[src/rtl/recovery_request_arbiter_pkg.sv]
// Pipeline types shared by the recovery request arbiter and its age comparator.
// Request pointers are carried at a fixed maximum width and masked to AL_IDX_W where compared.
package PipelineTypes;

    localparam int ADDR_WIDTH   = 32;
    localparam int AL_IDX_MAX_W = 16;

    typedef logic [ADDR_WIDTH-1:0]   AddrPath;
    typedef logic [AL_IDX_MAX_W-1:0] ActiveListIndexPath;

    typedef enum logic [1:0] {
        REFETCH_TYPE_THIS_PC,
        REFETCH_TYPE_NEXT_PC,
        REFETCH_TYPE_BRANCH_TARGET,
        REFETCH_TYPE_STORE_NEXT_PC
    } RefetchType;

    typedef enum logic [1:0] {
        IDLE,
        HOLD,
        GRANT,
        WAIT
    } RecoveryArbStatePath;

    typedef struct packed {
        ActiveListIndexPath ptr;
        AddrPath            pc;
        RefetchType         refetchType;
        logic               fromRw;
    } RecoveryRequestPath;

    localparam RecoveryRequestPath RECOVERY_REQ_RESET = '{
        ptr:         '0,
        pc:          '0,
        refetchType: REFETCH_TYPE_THIS_PC,
        fromRw:      1'b0
    };

endpackage

[src/rtl/recovery_request_arbiter_age_compare.sv]
// Combinational ActiveList age comparator: aOlder when ptrA is strictly older than ptrB.
// Age is the distance from the head, modulo 2^W.
module recovery_age_compare
    import PipelineTypes::*;
#(
    parameter int W = 6
) (
    input  ActiveListIndexPath ptrA,
    input  ActiveListIndexPath ptrB,
    input  ActiveListIndexPath head,
    output logic               aOlder
);

    localparam ActiveListIndexPath MASK =
        ActiveListIndexPath'((32'd1 << W) - 32'd1);

    ActiveListIndexPath ageA;
    ActiveListIndexPath ageB;

    assign ageA   = (ptrA - head) & MASK;
    assign ageB   = (ptrB - head) & MASK;
    assign aOlder = ageA < ageB;

endmodule

[src/rtl/recovery_request_arbiter.sv]
// Arbitrates commit-stage and RW-stage recovery requests into one grant per recovery.
// Define RSD_RECOVERY_ARB_DROP_COUNT_EN to build the saturating dropped-request counter.
module recovery_request_arbiter
    import PipelineTypes::*;
#(
    parameter int AL_IDX_W   = 6,
    parameter int DROP_CNT_W = 16
) (
    input  logic                  clk,
    input  logic                  rst,
    input  logic                  cmReqValid,
    input  logic [AL_IDX_W-1:0]   cmReqPtr,
    input  AddrPath               cmReqPC,
    input  RefetchType            cmReqRefetchType,
    input  logic                  rwReqValid,
    input  logic [AL_IDX_W-1:0]   rwReqPtr,
    input  AddrPath               rwReqPC,
    input  RefetchType            rwReqRefetchType,
    input  logic [AL_IDX_W-1:0]   alHeadPtr,
    input  logic                  unableToStartRecovery,
    input  logic                  toCommitPhase,
    output logic                  grantValid,
    output logic                  grantFromRw,
    output logic [AL_IDX_W-1:0]   grantPtr,
    output AddrPath               grantPC,
    output RefetchType            grantRefetchType,
    output logic                  pending,
    output logic [DROP_CNT_W-1:0] dropCount
);

    RecoveryArbStatePath state;
    RecoveryArbStatePath nextState;
    RecoveryRequestPath  cmReq;
    RecoveryRequestPath  rwReq;
    RecoveryRequestPath  newReq;
    RecoveryRequestPath  bufReq;
    RecoveryRequestPath  bufNext;
    ActiveListIndexPath  headExt;
    logic                newValid;
    logic                rwOlder;
    logic                newOlder;

    assign headExt = ActiveListIndexPath'(alHeadPtr);

    assign cmReq = '{
        ptr:         ActiveListIndexPath'(cmReqPtr),
        pc:          cmReqPC,
        refetchType: cmReqRefetchType,
        fromRw:      1'b0
    };

    assign rwReq = '{
        ptr:         ActiveListIndexPath'(rwReqPtr),
        pc:          rwReqPC,
        refetchType: rwReqRefetchType,
        fromRw:      1'b1
    };

    recovery_age_compare #(.W(AL_IDX_W)) rwVsCm (
        .ptrA   (rwReq.ptr),
        .ptrB   (cmReq.ptr),
        .head   (headExt),
        .aOlder (rwOlder)
    );

    // Commit wins ties: RW is chosen only when strictly older.
    assign newValid = cmReqValid | rwReqValid;
    assign newReq   = (rwReqValid && (!cmReqValid || rwOlder)) ? rwReq : cmReq;

    recovery_age_compare #(.W(AL_IDX_W)) newVsBuf (
        .ptrA   (newReq.ptr),
        .ptrB   (bufReq.ptr),
        .head   (headExt),
        .aOlder (newOlder)
    );

    always_comb begin
        nextState = state;
        bufNext   = bufReq;
        unique case (state)
            IDLE: begin
                if (newValid) begin
                    bufNext   = newReq;
                    nextState = unableToStartRecovery ? HOLD : GRANT;
                end
            end
            HOLD: begin
                if (newValid && newOlder) begin
                    bufNext = newReq;
                end
                if (!unableToStartRecovery) begin
                    nextState = GRANT;
                end
            end
            GRANT: begin
                nextState = WAIT;
            end
            WAIT: begin
                if (toCommitPhase) begin
                    nextState = IDLE;
                end
            end
        endcase
    end

    assign grantValid = (state == GRANT);
    assign pending    = (state == HOLD) || (state == GRANT);

    // Grant fields load only on entry to GRANT, so they hold outside it.
    always_ff @(posedge clk or negedge rst) begin
        if (!rst) begin
            state            <= IDLE;
            bufReq           <= RECOVERY_REQ_RESET;
            grantFromRw      <= 1'b0;
            grantPtr         <= '0;
            grantPC          <= '0;
            grantRefetchType <= REFETCH_TYPE_THIS_PC;
        end else begin
            state  <= nextState;
            bufReq <= bufNext;
            if (nextState == GRANT) begin
                grantFromRw      <= bufNext.fromRw;
                grantPtr         <= bufNext.ptr[AL_IDX_W-1:0];
                grantPC          <= bufNext.pc;
                grantRefetchType <= bufNext.refetchType;
            end
        end
    end

`ifdef RSD_RECOVERY_ARB_DROP_COUNT_EN
    logic [1:0]            arrivals;
    logic [1:0]            dropInc;
    logic                  bothValid;
    logic [DROP_CNT_W:0]   dropSum;
    logic [DROP_CNT_W-1:0] dropCountQ;

    assign bothValid = cmReqValid & rwReqValid;
    assign arrivals  = 2'(cmReqValid) + 2'(rwReqValid);

    // Only the request actually stored in IDLE/HOLD escapes being counted.
    always_comb begin
        dropInc = arrivals;
        if (state == IDLE) begin
            dropInc = {1'b0, bothValid};
        end else if (state == HOLD && newOlder) begin
            dropInc = {1'b0, bothValid};
        end
    end

    assign dropSum = {1'b0, dropCountQ} + (DROP_CNT_W + 1)'(dropInc);

    always_ff @(posedge clk or negedge rst) begin
        if (!rst) begin
            dropCountQ <= '0;
        end else if (dropSum[DROP_CNT_W]) begin
            dropCountQ <= '1;
        end else begin
            dropCountQ <= dropSum[DROP_CNT_W-1:0];
        end
    end

    assign dropCount = dropCountQ;
`else
    assign dropCount = '0;
`endif

endmodule

[config.mk]
export PLATFORM = ihp-sg13g2
export DESIGN_NAME = recovery_request_arbiter
export DESIGN_NICKNAME = d
export VERILOG_FILES = /design/src/rtl/recovery_request_arbiter_pkg.sv /design/src/rtl/recovery_request_arbiter_age_compare.sv /design/src/rtl/recovery_request_arbiter.sv
export SDC_FILE = /design/constraint.sdc
export NUM_CORES = 1
export LEC_CHECK = 0
export BUFFER_PORTS_ARGS = -buffer_cell sg13g2_buf_1
export CORE_UTILIZATION = 38
export DETAILED_ROUTE_END_ITERATION = 10
export HOLD_SLACK_MARGIN = 0.1
export SLEW_MARGIN = 5
export SYNTH_ARGS = -nofsm -noshare
export SYNTH_HDL_FRONTEND = slang
export SYNTH_HIERARCHICAL = 1
export SYNTH_SLANG_ARGS = --single-unit
export TNS_END_PERCENT = 1
[constraint.sdc]
create_clock -name clk -period 8.7 [get_ports clk]
set_input_delay 0.87 -clock clk [delete_from_list [all_inputs] [get_ports clk]]
set_output_delay 0.87 -clock clk [all_outputs]
set_load 0.02 [all_outputs]
==> key figures, run 1 <==
CTS
  – Total clock buffers created by CTS: 17
  – Clock-pin slew of the registers on the worst-case setup and hold paths: 0.03 ns
  – Total setup buffers inserted after CTS: 0
  – H-tree lvl count: 4
  – Clock tree root buffer cell: sg13g2_buf_8
  – Clock insertion delay at the later pin of the skew report: 0.29 ns
  – Resized cells post-CTS: 0
  – Clock sinks: 84
  – Maximum buffer depth of the clock tree: 2
  – CTS tree: done
  – Hold_buf cts: 0

Drt
  – Via count normalized by instance count: 6.231
  – Detail Route Antenna Nets: 0
  – Number of DRC markers in iteration 0: 322
  – DRT Pass-1 Iters: 5
  – Total number of vias: 5278
  – Final WL: 23710 µm
  – DRC violation count after routing: 0
  – Average routed wire per standard cell: 27.99 µm

Timing
  – Fin. max-slew vios: 0
  – Maximum clock rate: 203.4 MHz
  – Max-fanout violation count: 1
  – Summed negative setup slack over all endpoints: 0 ns
  – Minimum clock period: 4.917 ns
  – Setup repair after global routing missed its margin: no
  – Slew Limit Headroom: 86.83%
  – Post-layout worst setup margin: 3.783 ns
  – Finish-stage setup viols: 0
  – Post-Route Skew: 0.004859 ns
  – Transition time at the pin with the least slew margin: 0.3303 ns
  – Hold Vio Cnt, Final: 0
  – Post-route fraction of the period consumed by the critical path: 56.52%

Power and ir drop
  – Internal power summed over all cells: 1.371 mW
  – Switching fraction of total power: 31.39%
  – IR drop worst, VDD: 1.592 mV
  – Switching power total: 627.5 µW
  – Fraction of power consumed by sequential logic: 42.8%
  – Power density normalized to cell area: 166.3 nW/µm²
  – Logic pwr share: 36.8%
  – Clock share of power: 20.4%
  – Leakage: 994.8 nW

Critical path
  – Sort of element at the end of the critical path: flip-flop
  – Largest driver fanout on the critical path: 8
  – Largest incremental delay on the critical path: 0.27 ns
  – Startpoint of the most critical register-to-register path: bufReq[36]
  – Required time of the critical path: 8.88 ns
  – Reg2reg end: grantPC[14]
  – CP max-delay cell: sg13g2_mux2_1
  – Cells on worst reg2reg path: 15
  – Arrival time reported for the critical path endpoint: 5.09 ns
  – Slack of the worst reg-to-reg path: 6.07 ns
  – Category of the worst setup path launch point: input pin
  – Setup Crit Path Kind: input pin to flip-flop

Global routing
  – Antenna violations before repair: 0
  – Most utilized layer in the global route result: Metal2
  – Global-route wire length before repair: 36470 µm
  – Pin count of the biggest net entering global routing: 17
  – Metal2 usage in global routing: 19.04%
  – GR Util Metal3: 12.93%
  – Overall global routing resource usage: 7.845%
  – GR Util Metal4: 0%
  – Overflow after GRT: 0
  – Vias in the first global route: 5587

Final layout
  – Post-route insts no fill: 847
  – Number of inserted diodes: 0
  – Most frequent cells in the layout: 210 x sg13g2_buf_1, 84 x sg13g2_dfrbpq_1, 75 x sg13g2_inv_1
  – Filler Cell Count: 1646
  – Fraction of final layout cells with drive strength greater than 1: 4.132%
  – Most common cell after layout, fill and taps aside: sg13g2_buf_1
  – Layout overhead on the synthesized area: 14.78%
  – Post-layout net count: 929
  – Final core area utilization: 44.66%

Die
  – Vertical die dimension: 201.0 µm
  – Die footprint: 40410 µm²
  – Row cnt: 43
  – Placeable Area: 26920 µm²
  – Starting Density: 38.91%
  – Horizontal extent of the die: 201.0 µm
  – Taps Inserted: 0
  – Top-level port count: 151

Logic synthesis
  – Total number of yosys warnings: 5
  – Post-synthesis instance total: 659
  – Number of library cell types mapped by synthesis: 36
  – Top cells by area in the synthesized netlist: sg13g2_dfrbpq_1 39%, sg13g2_mux2_1 9.4%, sg13g2_a221oi_1 7.2%, sg13g2_buf_8 5.2%, sg13g2_o21ai_1 5.0%
  – Flip-flop and latch count after synthesis: 84
  – Post-Synthesis Mean Instance Area: 15.89 µm²
  – Post-Synthesis Cell Area: 10470 µm²
  – Sequential-to-total area share from yosys stat: 39.30%
  – Top-area cell type share of the netlist area: 39.30%
  – Dominant register cell in the synthesized netlist: sg13g2_dfrbpq_1
  – Cell taking the most area after synthesis: sg13g2_dfrbpq_1

Place
  – # port buffers: 134
  – Placed Instances: 818
  – Post-Place Worst Slack: 3.555 ns
  – Total half-perimeter wirelength after legalization and detailed placement: 19190 µm
  – Final weighted congestion in routability-driven placement: 0.5548

Outcome
  – Result of the run: complete, but fails checks
  – Violations in the final reports: fanout limit

Worst hold path
  – Endpoint with the worst hold slack: grantFromRw
  – Hold Path Cell Cnt: 2
  – Min-Delay Startpoint: grantFromRw
  – Hold Crit Class: flip-flop to flip-flop

Flow run
  – Max cap viols: 0
critical path, delay by kind of cell:
family / cells / cell delay (ns)
simple gates: 16 / 2.38
compound gates: 4 / 0.68
mux: 3 / 0.52
buf+inv: 4 / 0.65
power groups by stage:
| stage | sequential [mW] | clock (mW) | combinational [mW] |
|---|---|---|---|
| floorplan | 0.895 | 0 | 0.546 |
| global placement | 0.863 | 0 | 0.720 |
| detailed placement | 0.862 | 0 | 0.731 |
| CTS | 0.860 | 0.411 | 0.734 |
| global route | 0.872 | 0.427 | 0.808 |
| finish | 0.856 | 0.407 | 0.736 |
layer usage:
metal	vias up	routed length (µm)
Metal5	-	0
Metal4	0	421
Metal2	2446	12500
Metal1	2744	-
Metal3	88	10790
Yosys cell counts, drive strengths merged, types with 10 or more instances:
master  number
o21ai       58
dfrbpq      84
a21oi       17
a21o        11
inv         66
a22oi       45
buf         66
nor2b       11
a221oi      52
nand2b      57
nor2        14
nand3       13
and2        40
xnor2       10
nor4        12
mux2        54
nand2       14
layout make-up:
cell class	count	area [µm²]	area share [%]
Timing Repair Buffer	210	1524	12.68
Clock buffer	17	749.3	6.234
Inverter	66	368.3	3.064
Clock inverter	12	65.32	0.5434
Tie cell	16	116.1	0.9660
Sequential cell	84	4115	34.23
Multi-Input combinational cell	442	5082	42.28
worst max-delay path by stage:
stage	to	slack, ns	depth (start not counted)	from
finish	grantPC[14]	3.78	27	alHeadPtr[0]
global route	grantPC[17]	3.42	27	alHeadPtr[0]
CTS	grantPC[14]	3.86	27	alHeadPtr[0]
detailed placement	grantPC[14]	3.56	27	alHeadPtr[0]
global placement	grantPC[12]	3.74	27	alHeadPtr[0]
floorplan	grantPtr[0]	4.70	27	cmReqPtr[1]
cells by family (layout without fill, tap and decap cells):
logic type	Yosys count	count (layout)	share of synthesized area [%]
simple gates	186	186	16.69
other cells	1	16	0.06931
buf+inv	132	305	12.11
flops	84	84	39.30
mux	54	54	9.357
compound gates	183	183	19.84
xor+xnor	19	19	2.634
stage by stage:
stage	cell area (µm²)	hold WS, ns	total power, mW
2_1_floorplan	10580	0.2810	1.441
3_3_place_gp	11210	0.2769	1.584
3_5_place_dp	11210	0.2822	1.593
4_1_cts	12020	0.2910	2.005
5_1_grt	12020	0.3022	2.106
6_report	12020	0.2882	1.999
sequential cells by signal, summed over array words and instances (netlist names):
signal            cells
state                 2
grantFromRw           1
bufReq               41
grantPC              32
grantRefetchType      2
grantPtr              6
Note: power is estimated with default switching activity, not from simulation.
==> run 2, diff against run 1 <==
==> constraint.sdc (replaced) <==
create_clock -name clk -period 5.2 [get_ports clk]
set_input_delay 0.52 -clock clk [delete_from_list [all_inputs] [get_ports clk]]
set_output_delay 0.52 -clock clk [all_outputs]
set_load 0.02 [all_outputs]
==> run 2 against run 1 <==
Net effect: the flow still finishes with violations (fanout limit); final cell count up 0.59%; clock-buffer cell count is the same; first-iteration DRC count down 22%; non-clock buffer count grew 5; combinational power rose by 66%; utilization grew 0.13 points; largest power group unchanged.
==> key figures, run 2 (synthesized netlist as in run 1, its figures left out) <==
Drt
  – DRT Pass-1 Iters: 4
  – Average routed wire per standard cell: 27.47 µm
  – Final WL: 23410 µm
  – Via count normalized by instance count: 6.046
  – Total number of vias: 5151
  – Number of DRC markers in iteration 0: 251
  – DRC violation count after routing: 0
  – Detail Route Antenna Nets: 0

Timing
  – Max-fanout violation count: 1
  – Post-route fraction of the period consumed by the critical path: 84.94%
  – Post-layout worst setup margin: 0.7829 ns
  – Maximum clock rate: 226.4 MHz
  – Post-Route Skew: 0.007230 ns
  – Fin. max-slew vios: 0
  – Finish-stage setup viols: 0
  – Slew Limit Headroom: 85.46%
  – Setup repair after global routing missed its margin: no
  – Summed negative setup slack over all endpoints: 0 ns
  – Transition time at the pin with the least slew margin: 0.3645 ns
  – Minimum clock period: 4.417 ns
  – Hold Vio Cnt, Final: 0

Flow run
  – Max cap viols: 0

Global routing
  – Global-route wire length before repair: 36370 µm
  – Vias in the first global route: 5554
  – Pin count of the biggest net entering global routing: 17
  – Overall global routing resource usage: 7.779%
  – Overflow after GRT: 0
  – Antenna violations before repair: 0

Critical path
  – Setup Crit Path Kind: input pin to flip-flop
  – Startpoint of the most critical register-to-register path: bufReq[36]
  – Sort of element at the end of the critical path: flip-flop
  – Reg2reg end: grantPC[6]
  – Slack of the worst reg-to-reg path: 2.58 ns
  – Largest driver fanout on the critical path: 8
  – Cells on worst reg2reg path: 15
  – Required time of the critical path: 5.37 ns
  – Arrival time reported for the critical path endpoint: 4.59 ns
  – Category of the worst setup path launch point: input pin

Final layout
  – Footprint of the flip-flops and latches: 4115 µm²
  – Most frequent cells in the layout: 215 x sg13g2_buf_1, 84 x sg13g2_dfrbpq_1, 75 x sg13g2_inv_1
  – Number of inserted diodes: 0
  – Registers with the highest flip-flop counts: bufReq: 41 flops, grantPC: 32 flops, grantPtr: 6 flops
  – Post-layout net count: 934
  – Biggest register: bufReq
  – Number of flip-flops under the largest register name: 41
  – Fraction of final layout cells with drive strength greater than 1: 4.108%
  – Layout overhead on the synthesized area: 15.12%
  – Filler Cell Count: 1661
  – Most common cell after layout, fill and taps aside: sg13g2_buf_1
  – Footprint of the multi-input gates: 5082 µm²
  – Post-route insts no fill: 852
  – Area of all placed cells without fillers: 12060 µm²

Place
  – Post-Place Worst Slack: 0.4756 ns
  – Final weighted congestion in routability-driven placement: 0.5747
  – # port buffers: 134
  – Placed Instances: 823
  – Total half-perimeter wirelength after legalization and detailed placement: 19390 µm
  – Instance area after placement: 11240 µm²

CTS
  – Resized cells post-CTS: 0
  – Clock-pin slew of the registers on the worst-case setup and hold paths: 0.03 ns
  – Total clock buffers created by CTS: 17
  – Maximum buffer depth of the clock tree: 2
  – Hold_buf cts: 0
  – Clock tree root buffer cell: sg13g2_buf_8
  – H-tree lvl count: 4
  – Total setup buffers inserted after CTS: 0
  – Clock sinks: 84
  – CTS tree: done
  – Clock insertion delay at the later pin of the skew report: 0.29 ns

Die
  – Top-level port count: 151
  – Vertical die dimension: 201.0 µm
  – Placeable Area: 26920 µm²
  – Die footprint: 40410 µm²
  – Horizontal extent of the die: 201.0 µm
  – Row cnt: 43
  – Starting Density: 38.91%
  – Taps Inserted: 0

Power and ir drop
  – Leakage: 993.8 nW
  – Power, Total: 3.330 mW
  – Power density normalized to cell area: 276.2 nW/µm²
  – IR drop worst, VDD: 3.517 mV

Worst hold path
  – Min-Delay Startpoint: grantFromRw
  – Endpoint with the worst hold slack: grantFromRw
  – Hold Crit Class: flip-flop to flip-flop
  – Hold Path Cell Cnt: 2

Outcome
  – Violations in the final reports: fanout limit
  – Result of the run: complete, but fails checks
==> run 2: worst max path at each step <==
stage                  from          end  cells after the start
6_report       alHeadPtr[0]   grantPC[6]                     27
5_1_grt        alHeadPtr[0]   grantPC[4]                     27
4_1_cts        alHeadPtr[0]   grantPC[6]                     27
3_5_place_dp   alHeadPtr[0]   grantPC[2]                     27
3_3_place_gp   alHeadPtr[0]   grantPC[3]                     27
2_1_floorplan   cmReqPtr[1]  grantPtr[0]                     27
==> run 2: metrics by stage <==
| step | utilization [%] | hold WS [ns] |
|---|---|---|
| after floorplan | - | 0.2810 |
| after global placement | 41.77 | 0.2807 |
| after detailed placement | 41.77 | 0.2880 |
| after CTS | 44.79 | 0.2972 |
| after global routing | 44.79 | 0.3141 |
| final | 44.79 | 0.2948 |
==> run 2: critical path, cell delays in order <==
cell	delay, ns
sg13g2_buf_1	0.08
sg13g2_buf_1	0.17
sg13g2_nand2b_1	0.11
sg13g2_a221oi_1	0.33
sg13g2_nor4_1	0.12
sg13g2_nor3_2	0.13
sg13g2_xor2_1	0.18
sg13g2_xor2_1	0.09
sg13g2_nand4_1	0.06
sg13g2_and3_1	0.16
sg13g2_nor2b_2	0.05
sg13g2_nor2_2	0.16
sg13g2_mux2_1	0.25
sg13g2_nand2b_1	0.12
sg13g2_mux2_1	0.13
sg13g2_a221oi_1	0.19
sg13g2_nor4_1	0.10
sg13g2_nor4_1	0.26
sg13g2_nand3_1	0.14
sg13g2_nand4_1	0.07
sg13g2_and3_1	0.13
sg13g2_nand2b_1	0.08
sg13g2_nand3_1	0.31
sg13g2_buf_1	0.21
sg13g2_buf_1	0.18
sg13g2_a22oi_1	0.14
sg13g2_mux2_1	0.12
==> run 2: area by class of cell <==
| cell class | instances | share of cell area [%] |
|---|---|---|
| clock buffers | 17 | 6.215 |
| inverters | 66 | 3.055 |
| tie cells | 16 | 0.9631 |
| multi-input cells | 442 | 42.15 |
| clock inverters | 12 | 0.5418 |
| repair buffers | 215 | 12.94 |
| flip-flops and latches | 84 | 34.13 |
==> run 2: per-layer routing <==
| layer | up-vias | routed length [µm] | part of all wire [%] | track usage, % |
|---|---|---|---|---|
| Metal5 | - | 0 | 0 | 0 |
| Metal4 | 0 | 365 | 1.6 | 0 |
| Metal3 | 64 | 10240 | 44 | 12.41 |
| Metal2 | 2333 | 12800 | 55 | 19.40 |
| Metal1 | 2754 | - | - | - |
==> run 2: power by group <==
group	total, mW	internal, mW	switching [mW]
clock	0.675	0.467	0.208
combinational	1.22	0.501	0.723
sequential	1.43	1.33	0.100
==> run 3, diff against run 2 <==
==> constraint.sdc (replaced) <==
create_clock -name clk -period 4.6 [get_ports clk]
set_input_delay 0.46 -clock clk [delete_from_list [all_inputs] [get_ports clk]]
set_output_delay 0.46 -clock clk [all_outputs]
set_load 0.02 [all_outputs]
==> run 3 against run 2 <==
Net effect: the flow still finishes with violations (fanout limit); first-iteration DRC count is 24% higher; register-to-register slack worse by 0.42 ns; non-clock buffer count is 4 higher; power is 14% higher; clock power is 13% higher; die area stayed put; sequential power is 13% higher; via count is 0.56% lower; hold slack worse by 0.0069 ns; final cell count is 0.47% higher; critical path type unchanged.
==> key figures, run 3 (synthesized netlist as in run 1, its figures left out) <==
Critical path
  – Cells on worst reg2reg path: 15
  – Setup Crit Path Kind: input pin to flip-flop
  – Required time of the critical path: 4.78 ns
  – Largest driver fanout on the critical path: 8
  – Dominant cell type by count on the critical path: sg13g2_buf_1
  – Category of the worst setup path launch point: input pin
  – CP max-delay cell: sg13g2_nor4_1
  – Arrival time reported for the critical path endpoint: 4.35 ns
  – Sort of element at the end of the critical path: flip-flop
  – Largest incremental delay on the critical path: 0.27 ns

Global routing
  – Overflow after GRT: 0
  – Vias in the first global route: 5530
  – Antenna violations before repair: 0
  – Global-route wire length before repair: 36250 µm
  – Pin count of the biggest net entering global routing: 17
  – Overall global routing resource usage: 7.755%

Timing
  – Transition time at the pin with the least slew margin: 0.3465 ns
  – Finish-stage setup viols: 0
  – Minimum clock period: 4.174 ns
  – Post-layout worst setup margin: 0.4255 ns
  – Hold Vio Cnt, Final: 0
  – Maximum clock rate: 239.6 MHz
  – Slew Limit Headroom: 86.18%
  – Post-route fraction of the period consumed by the critical path: 90.75%
  – Post-Route Hold Slack: 0.2879 ns
  – Post-Route Skew: 0.004139 ns
  – Max-fanout violation count: 1
  – Fin. max-slew vios: 0
  – Summed negative setup slack over all endpoints: 0 ns
  – Setup repair after global routing missed its margin: no

CTS
  – Hold_buf cts: 0
  – CTS tree: done
  – Clock tree root buffer cell: sg13g2_buf_8
  – Clock insertion delay at the later pin of the skew report: 0.29 ns
  – Resized cells post-CTS: 0
  – Total setup buffers inserted after CTS: 0
  – Total clock buffers created by CTS: 17
  – Maximum buffer depth of the clock tree: 2
  – H-tree lvl count: 4
  – Clock sinks: 84
  – Clock-pin slew of the registers on the worst-case setup and hold paths: 0.03 ns

Drt
  – Via count normalized by instance count: 5.984
  – Total number of vias: 5122
  – Average routed wire per standard cell: 27.06 µm
  – DRT Pass-1 Iters: 5
  – Detail Route Antenna Nets: 0
  – Final WL: 23170 µm
  – DRC violation count after routing: 0
  – Number of DRC markers in iteration 0: 312

Die
  – Horizontal extent of the die: 201.0 µm
  – Die footprint: 40410 µm²
  – Vertical die dimension: 201.0 µm
  – Starting Density: 38.91%
  – Placeable Area: 26920 µm²
  – Row cnt: 43
  – Top-level port count: 151
  – Taps Inserted: 0

Final layout
  – Footprint of the multi-input gates: 5082 µm²
  – Registers with the highest flip-flop counts: bufReq: 41 flops, grantPC: 32 flops, grantPtr: 6 flops
  – Final core area utilization: 44.93%
  – Number of inserted diodes: 0
  – Number of flip-flops under the largest register name: 41
  – Footprint of the flip-flops and latches: 4115 µm²
  – Biggest register: bufReq
  – Layout overhead on the synthesized area: 15.47%
  – Most frequent cells in the layout: 215 x sg13g2_buf_1, 84 x sg13g2_dfrbpq_1, 75 x sg13g2_inv_1
  – Fraction of final layout cells with drive strength greater than 1: 4.556%
  – Post-layout net count: 938
  – Filler Cell Count: 1692
  – Most common cell after layout, fill and taps aside: sg13g2_buf_1

Outcome
  – Violations in the final reports: fanout limit
  – Result of the run: complete, but fails checks

Power and ir drop
  – Power density normalized to cell area: 313.0 nW/µm²
  – Leakage: 982.6 nW
  – IR drop worst, VDD: 4.837 mV
  – Power, Total: 3.785 mW

Place
  – Final weighted congestion in routability-driven placement: 0.5636
  – # port buffers: 134
  – Total half-perimeter wirelength after legalization and detailed placement: 19140 µm
  – Post-Place Worst Slack: 0.1175 ns

Worst hold path
  – Hold Path Cell Cnt: 2
  – Hold Crit Class: flip-flop to flip-flop

Flow run
  – Max cap viols: 0
run 3: changes by cell type in the layout (fill, tap and decap cells not counted), sizes merged:
cell	change
buf	+4
run 3: metrics by stage:
step,std cells,area (µm²)
2_1_floorplan,674,10580
3_3_place_gp,826,11270
3_5_place_dp,826,11270
4_1_cts,855,12080
5_1_grt,856,12090
6_report,856,12090
run 3: per-layer routing:
layer | GRT usage, % | up-vias | routed length [µm]
Metal5 | 0 | - | 0
Metal3 | 12.40 | 55 | 10270
Metal2 | 19.31 | 2306 | 12560
Metal1 | - | 2761 | -
Metal4 | 0 | 0 | 334
run 3: critical path, delay by kind of cell:
kind,cells,cell delay (ns)
buffers and inverters,4,0.65
and+or+nand+nor,14,1.74
muxes,3,0.53
xor gates and xnor gates,2,0.35
AOI/OAI and AO/OA,4,0.62
run 3: power breakdown:
part | internal, mW | total [mW] | switching (mW)
sequential | 1.50 | 1.61 | 0.109
combinational | 0.585 | 1.41 | 0.820
clock | 0.527 | 0.765 | 0.237
run 3: final timing paths:
kind,startpoint,end,slack (ns)
worst max register to register,bufReq[36],grantPtr[2],2.16
worst max-delay path,cmReqPtr[1],grantPtr[2],0.43
min in group asynchronous,rst,grantPC[14],0.51
worst min register to register,grantFromRw,grantFromRw,0.29
worst min-delay path,grantFromRw,grantFromRw,0.29
max in group asynchronous,rst,bufReq[5],3.21
run 3: cell type report:
type,count,area share (%)
Clock buffer,17,6.197
Tie cell,16,0.9602
Multi-Input combinational cell,442,42.03
Clock inverter,12,0.5401
Sequential cell,84,34.03
Inverter,66,3.046
Timing Repair Buffer,219,13.20
